--- src/rtl/return_address_stack.sv ---
// Circular return-address stack for JAL/JR target prediction.
// On overflow the oldest entry is overwritten. Top_Addr/Top_Valid come from registers only.
module return_address_stack #(
  parameter int DEPTH  = 8,
  parameter int ADDR_W = 32,
  parameter int PTR_W  = 3
) (
  input  logic              clk,
  input  logic              reset,
  input  logic              Flush,
  input  logic              Push,
  input  logic [ADDR_W-1:0] Push_Addr,
  input  logic              Pop,
  output logic [ADDR_W-1:0] Top_Addr,
  output logic              Top_Valid,
  output logic [PTR_W:0]    Count,
  output logic              Overflow,
  output logic              Underflow
);

  localparam logic [PTR_W-1:0] TOS_RST = PTR_W'(DEPTH - 1);
  localparam logic [PTR_W:0]   FULL    = (PTR_W + 1)'(DEPTH);

  logic [ADDR_W-1:0] entry_q [DEPTH];
  logic [ADDR_W-1:0] entry_d [DEPTH];
  logic [PTR_W-1:0]  tos_q, tos_d, tos_inc, tos_dec;
  logic [PTR_W:0]    count_q, count_d;
  logic              ovf_q, ovf_d, unf_q, unf_d;

  // Pointer arithmetic wraps naturally because DEPTH == 2**PTR_W.
  assign tos_inc = tos_q + PTR_W'(1);
  assign tos_dec = tos_q - PTR_W'(1);

  always_comb begin
    entry_d = entry_q;
    tos_d   = tos_q;
    count_d = count_q;
    ovf_d   = 1'b0;
    unf_d   = 1'b0;
    if (Flush) begin
      count_d = '0;
      tos_d   = TOS_RST;
    end else if (Push && Pop && (count_q != '0)) begin
      entry_d[tos_q] = Push_Addr;
    end else if (Push) begin
      tos_d            = tos_inc;
      entry_d[tos_inc] = Push_Addr;
      if (count_q == FULL) ovf_d = 1'b1;
      else                 count_d = count_q + 1'b1;
    end else if (Pop) begin
      if (count_q != '0) begin
        tos_d   = tos_dec;
        count_d = count_q - 1'b1;
      end else begin
        unf_d = 1'b1;
      end
    end
  end

  always_ff @(posedge clk or posedge reset) begin
    if (reset) begin
      for (int i = 0; i < DEPTH; i++) entry_q[i] <= '0;
      tos_q   <= TOS_RST;
      count_q <= '0;
      ovf_q   <= 1'b0;
      unf_q   <= 1'b0;
    end else begin
      entry_q <= entry_d;
      tos_q   <= tos_d;
      count_q <= count_d;
      ovf_q   <= ovf_d;
      unf_q   <= unf_d;
    end
  end

  assign Top_Valid = (count_q != '0);
  assign Top_Addr  = Top_Valid ? entry_q[tos_q] : '0;
  assign Count     = count_q;
  assign Overflow  = ovf_q;
  assign Underflow = unf_q;

endmodule

--- config.mk ---
export PLATFORM = asap7
export DESIGN_NAME = return_address_stack
export DESIGN_NICKNAME = d
export VERILOG_FILES = /design/src/rtl/return_address_stack.sv
export SDC_FILE = /design/constraint.sdc
export NUM_CORES = 1
export LEC_CHECK = 0
export ABC_AREA = 1
export BUFFER_PORTS_ARGS = -buffer_cell BUFx2_ASAP7_75t_R
export CORE_ASPECT_RATIO = 0.5
export CORE_MARGIN = 1.5
export CORE_UTILIZATION = 50
export CORNER = BC
export DETAILED_ROUTE_END_ITERATION = 12
export GPL_TIMING_DRIVEN = 0
export PLACE_DENSITY_LB_ADDON = 0.08
export SETUP_SLACK_MARGIN = 10.0
export SLEW_MARGIN = 20
export SYNTH_ARGS = -nofsm -noshare
export SYNTH_HDL_FRONTEND = slang
export SYNTH_SLANG_ARGS = --single-unit
--- constraint.sdc ---
# times in ps, capacitances in fF
create_clock -name clk -period 2560 [get_ports clk]
set_input_delay 512 -clock clk [delete_from_list [all_inputs] [get_ports clk]]
set_output_delay 512 -clock clk [all_outputs]
set_load 3 [all_outputs]
; ---- Yosys cells after proc, flatten, opt, wreduce, memory -nomap -nowiden
; Cells that the tools add are included.
[word_totals]
reg_bits = 265
inputBits = 37
output_inout_bits = 39
[op_classes]
add_sub_neg = 4
order_cmp = 4
eq_ne = 3
muxes = 32
n_bitwise = 3
reduce_logical = 11
[op_table]
columns = operator, n
row1 = $bwmux W256, 2
row2 = $mux W256, 2
row3 = $demux W32 S3, 2
row4 = $mux W32, 5
row5 = $bmux W32 S3, 1
row6 = $mux W4, 6
row7 = $mux W3, 5
row8 = $mux W1, 9
row9 = $ge A4 B4 Y1 const B, 2
row10 = $lt A4 B1 Y1 const B, 2
row11 = $not A3 Y4, 2
row12 = $reduce_bool A3 Y1, 2
row13 = $add A4 B1 Y4 const B, 1
row14 = $eq A4 B4 Y1 const B, 1
row15 = $logic_and A1 B1 Y1, 4
row16 = $reduce_and A4 Y1, 1
row17 = $reduce_bool A4 Y1, 1
row18 = $sub A4 B1 Y4 const B, 1
row19 = $add A3 B1 Y3 const B, 1
row20 = $ne A3 B3 Y1 const B, 1
row21 = $reduce_and A3 Y1, 1
row22 = $sub A3 B1 Y3 const B, 1
row23 = $ne A2 B2 Y1 const B, 1
row24 = $reduce_and A2 Y1, 1
row25 = other kinds (2), 2

; ---- Depth between registers and ports, before layout
; Gate-level depths: netlist of run 1.
[logic_depth]
depth_word = 9
mapped_depth = 9
depth_no_buf = 8

; ---- Least setup slack after synthesis of run 1
; No wires, ideal clock.
[synth_timing]
path_kind = register to output
start = register count_q[1], in the netlist Count[1]
end = output Top_Addr[11]
t_arrival_ps = 179.9
required_ps = 2048.0
slack_ps = 1868.1
path_stages_with_launch = 7
n_path_buf = 1
cell_sequence = DFFASRHQNx1 > AND2x4 > NAND2x2 > INVx1 > BUFx2 > AO21x1 > NOR2x1
[synth_between]
elab_chain_len = 2
[synth_lines]
columns = item, line_no
row1 = "start, declared", 27  ; logic [PTR_W:0] count_q, count_d;
row2 = "start signal, assigned", 70  ; count_q <= count_d;
row3 = $reduce_bool A4 Y1, 76  ; assign Top_Valid = (count_q != '0);
row4 = $mux W32, 77  ; assign Top_Addr = Top_Valid ? entry_q[tos_q] : '0;
row5 = "end, declared", 14  ; output logic [ADDR_W-1:0] Top_Addr,
; Every way passes these cells.

; ---- Worst setup path in the final report of run 1
[layout_timing]
start = register count_q[1], in the netlist Count[1]
end = output Top_Addr[20]
; The elaborated chain is that of the path after synthesis.

==> flow_summary.yaml, run 1 <==
grt:
  overflow: 0
  first_global_vias: 15137
  grt_util_m2: 0.288
  grt.m4_usage: 0.0233
  grt_pass1_wl_mm: 9.10
  gr-max-usage-layer: "M2"
  grt.total_usage: 0.108
  grt_max_degree: 46
  use_m3: 0.205
power_and_ir_drop:
  p_leak_nw: 153
  worst_ir_drop_vdd_uv: 1370
  power_density_mw_per_mm2: 3850
final_layout:
  multi_input_area_um2: 136
  finalNonFillerCells: 2179
  drive_above_1_share: 0.263
  n_antenna_cell: 0
  fin_util: 0.561
  fin_nets: 2062
  register_area_um2: 100
  layout_commonest_cell: "AO21x1"
  fillers: 2809
  syn_to_final_growth_pct: 10.1
  layout_common_cells: "332 x AO21x1, 265 x DFFASRHQNx1, 265 x TIEHIx1"
floorplan:
  ios: 76
  start_util: 0.510
  die_area_um2: 683
  core_um2: 517
  die-height_um: 19.2
  rows: 59
  die_w_um: 35.5
route:
  vias: 17200
  first_pass_iters: 4
  wirelength_mm: 6.22
  drcViolationCount: 0
  drtIter0Drc: 424
  ant_nets: 0
  wl_per_cell_um: 2.85
  via_per_inst: 7.89
placement:
  dp_hpwl_mm: 4.83
  io_buffer_count: 42
  routabilityCongestion: 0.586
  place_inst: 2155
cts:
  cts_root_buf: "BUFx8"
  clk_pin_slew_worst_paths_ps: 15
  cts_buffers: 15
  insertion_delay_ps: 64
  post-cts-setup-buffers: 0
  cts.path.max_buffers: 3
  tritoncts: "built"
  hold_buffers: 0
  cts_resized: 0
  htree_num_levels: 1
  clock-sinks: 265
logic_synthesis:
  synth.avg_cell_area_um2: 0.156
  synth_area_leaders: "DFFASRHQNx1 38%, NAND3x1 14%, AO21x1 11%"
  synthDominantCellAreaShare: 0.381
  synthCells: 1695
  synth.distinct_cells: 31
  synth_top_area_cell: "DFFASRHQNx1"
  yosysWarnings: 1
  ys_ff_latch: 265
  ys_seq_area_frac: 0.381
  netlist_area_um2: 264
setup_path:
  worst-path-max-fanout: 10
  cp.required_ps: 2048
  worstSetupPathType: "flip-flop to primary output"
  crit_start: "Count[1]$_DFFE_PP0P_"
  critPathMaxStageDelay_ps: 53
  crit_path_end_kind: "primary output"
  critical_path_buf_inv_count: 3
  r2r-start: "Count[0]$_DFFE_PP0P_"
  slowest_stage: "DFFASRHQNx1"
  arrival_ps: 312
  crit_path_start_kind: "flip-flop"
  cpMostUsedCell: "BUFx2"
  worstPathCellList: "AND2x4, NAND2x2, INVx1, BUFx2, AO21x1, NOR2x1, BUFx2"
  cp_top_family: "buffers and inverters"
timing:
  fin_setup_tns_ps: 0
  fmax_ghz: 1.21
  finalSetupViolCount: 0
  post-route-period-util: 0.322
  rsz0062_at_grt: "false"
  drv_slew: 0
  holdWs_ps: 45.0
  maxSlewHeadroom: 0.679
  period_needed_ps: 824
  finalHoldViolCount: 0
  clock_skew_ps: 5.76
  tightest_slew_ps: 103
status:
  status: "complete, no violations"
run:
  drv_cap: 0
worst_hold_path:
  hold_start: "entry_q[8]$_DFFE_PP0P_"
  hp-class: "flip-flop to flip-flop"
[worst paths after layout]
kind	cells after the start	endpoint	slack, ps
max	7	Top_Addr[20]	1736
min	2	entry_q[8]$_DFFE_PP0P_	45
max reg2reg	8	entry_q[108]$_DFFE_PP0P_	2329
min reg2reg	2	entry_q[8]$_DFFE_PP0P_	45
max in group asynchronous	7	entry_q[64]$_DFFE_PP0P_	1883
min in group asynchronous	2	entry_q[239]$_DFFE_PP0P_	456
[synth_stat cells]
cell / number
INVx3: 1
AND3x1: 14
XOR2x2: 4
AOI211x1: 1
INVx2: 4
NAND2x2: 77
AO21x2: 63
NOR2x1: 40
BUFx12f: 49
NOR2x2: 1
AND2x4: 2
NAND3x2: 23
AO21x1: 332
AND2x2: 4
BUFx6f: 12
OA21x2: 33
NAND3x1: 234
XNOR2x2: 1
AOI21x1: 36
BUFx2: 80
BUFx4f: 5
BUFx5: 2
OAI21x1: 58
FAx1: 1
TIEHIx1: 1
OR2x2: 57
NAND2x1: 194
AND4x1: 24
BUFx3: 44
DFFASRHQNx1: 265
INVx1: 33
[per-stage QoR]
stage	setup slack (ps)	power (mW)	area, um^2
global route	1725	1.15	290
floorplan	1361	0.900	275
global placement	1112	1.01	283
CTS	1736	1.12	290
finish	1736	1.12	290
detailed placement	1808	1.01	285
[worst register-to-register path: cells and delay by family, from the launching register on]
family	cells	stage delay (ps)
buf+inv	3	59
flops	1	57
compound gates	3	68
simple gates	2	32
[layer usage]
metal	vias to the layer above	wire length, um	share of wire
M1	6070	-	-
M2	10027	2620	0.42
M3	1010	2870	0.46
M4	91	621	0.10
M5	2	102	0.016
M6	0	0	0
M7	-	0	0
[layout make-up]
cell class / count / share of cell area
Multi-Input combinational cell: 1199 / 0.470
Sequential cell: 265 / 0.346
Buffer: 192 / 0.0865
Tie cell: 265 / 0.0399
Clock buffer: 23 / 0.0183
Timing Repair Buffer: 48 / 0.0172
Tap cell: 148 / 0.0149
Inverter: 38 / 0.00613
Clock inverter: 1 / 0.00111
[cell families (layout without fill, tap and decap cells)]
family	Yosys count	count (layout)	synth area share
buf+inv	230	302	0.102
fa+ha+maj	1	1	0.000774
simple gates	670	670	0.324
compound gates	523	523	0.190
xor+xnor	5	5	0.00304
flops	265	265	0.381
other cells	1	265	0.000166
[power breakdown]
part / switching (mW) / leakage, nW / internal, mW
Combinational: 0.383 / 117 / 0.301
Clock: 0.0555 / 5.26 / 0.0572
Sequential: 0.0487 / 30.8 / 0.273
Total: 0.487 / 153 / 0.632
[state kept, by name, indices dropped and copies added, names as in the netlist]
register / count
Count: 4
entry_q: 256
tos_q: 3
Underflow: 1
Overflow: 1
Power figures use the tool's default switching activity.
==> run 2, diff against run 1 <==
- clock period: 2560 -> 670 ps (I/O delays scaled with it)
==> flow_summary.yaml, run 2 (synthesized netlist as in run 1, its figures left out) <==
timing:
  timing.final.ws_setup_ps: 223
  fmax_ghz: 2.24
  finalHoldViolCount: 0
  maxSlewHeadroom: 0.225
  period_needed_ps: 447
  finalSetupViolCount: 0
  fin_setup_tns_ps: 0
  drv_slew: 0
  rsz0062_at_grt: "false"
  post-route-period-util: 0.667
  clock_skew_ps: 8.09
  tightest_slew_ps: 248
final_layout:
  finalNonFillerCells: 2177
  layout_common_cells: "332 x AO21x1, 265 x DFFASRHQNx1, 265 x TIEHIx1"
  top_register: "entry_q"
  largest_register_ffs: 256
  n_antenna_cell: 0
  syn_to_final_growth_pct: 9.70
  drive_above_1_share: 0.263
  layout_commonest_cell: "AO21x1"
  fin_nets: 2059
cts:
  post-cts-setup-buffers: 0
  clk_pin_slew_worst_paths_ps: 15
  cts.path.max_buffers: 3
  cts_resized: 0
  cts_buffers: 15
  clock-sinks: 265
  hold_buffers: 0
  htree_num_levels: 1
  tritoncts: "built"
  cts_root_buf: "BUFx8"
  insertion_delay_ps: 66
route:
  route.m3.wl_mm: 2.78
  vias: 17110
  wl_m4_um: 612
  drcViolationCount: 0
  wl_per_cell_um: 2.81
  wl_m2_mm: 2.61
  wirelength_mm: 6.12
  drtIter0Drc: 388
  first_pass_iters: 7
  via_per_inst: 7.86
  ant_nets: 0
placement:
  dp_slack_ps: 297
  place_inst: 2152
  io_buffer_count: 42
  routabilityCongestion: 0.590
  dp_hpwl_mm: 4.78
grt:
  grt.total_usage: 0.107
  grt_pass1_wl_mm: 9.03
  grt_max_degree: 79
  overflow: 0
  first_global_vias: 15036
floorplan:
  core_um2: 517
  start_util: 0.510
  die-height_um: 19.2
  rows: 59
  ios: 76
  die_area_um2: 683
  die_w_um: 35.5
worst_hold_path:
  hold_start: "entry_q[11]$_DFFE_PP0P_"
  hp-class: "flip-flop to flip-flop"
  hold_end: "entry_q[11]$_DFFE_PP0P_"
  min_path_cells: 2
power_and_ir_drop:
  worst_ir_drop_vdd_uv: 5000
  power_density_mw_per_mm2: 14700
  p_leak_nw: 152
setup_path:
  crit_path_start_kind: "flip-flop"
  worst-path-max-fanout: 10
  timing.rr.end: "entry_q[14]$_DFFE_PP0P_"
  reg2reg_slack_ps: 436
  r2r_cells: 8
  arrival_ps: 313
  crit_path_end_kind: "primary output"
  r2r-start: "Count[0]$_DFFE_PP0P_"
  cp.required_ps: 536
  worstSetupPathType: "flip-flop to primary output"
status:
  status: "complete, no violations"
run:
  drv_cap: 0
## run 2: worst max-delay path by stage
stage,from,end
after floorplan,reset,tos_q[0]$_DFFE_PP1P_
after global placement,reset,tos_q[2]$_DFFE_PP1P_
after global routing,Count[0]$_DFFE_PP0P_,Top_Addr[20]
final,Count[1]$_DFFE_PP0P_,Top_Addr[20]
after CTS,Count[1]$_DFFE_PP0P_,Top_Addr[20]
after detailed placement,Count[1]$_DFFE_PP0P_,Top_Addr[20]
## run 2: layer usage
layer,vias up,part of all wire,track usage
M1,6065,-,-
M7,-,0,0
M4,87,0.10,0.0202
M2,9871,0.43,0.288
M3,1087,0.45,0.202
M5,0,0.020,0.0130
M6,0,0,0
## run 2: critical path, cell delays in order, from the launching register on
cell,delay [ps]
DFFASRHQNx1,54
AND2x4,25
NAND2x2,24
INVx1,41
BUFx2,38
AO21x1,25
NOR2x1,9
BUFx2,17
## run 2: final cells by class
| cell class | count | area (um^2) |
|---|---|---|
| clock buffer | 21 | 5.02 |
| multi-input combinational | 1199 | 136 |
| tie | 265 | 11.6 |
| inverter | 38 | 1.82 |
| sequential | 265 | 100 |
| clock inverter | 4 | 0.598 |
| timing repair buffer | 45 | 4.02 |
| fill | 2831 | 228 |
| buffer | 192 | 25.1 |
| tap | 148 | 4.32 |
## run 2: where the power goes
part	leakage [nW]	total, mW	internal (mW)	switching (mW)
clock network	5.20	0.428	0.210	0.218
registers	30.8	1.23	1.04	0.186
logic	116	2.60	1.15	1.46
## run 2: metrics by stage
step                instance area [um^2]  total power [mW]  hold slack, ps   util
finish                               289              4.26            45.1  0.560
global route                         289              4.40            46.4  0.560
CTS                                  289              4.27            45.2  0.560
detailed placement                   284              3.85            44.9  0.549
global placement                     283              3.84            44.6  0.547
floorplan                            275              3.43            43.6      -
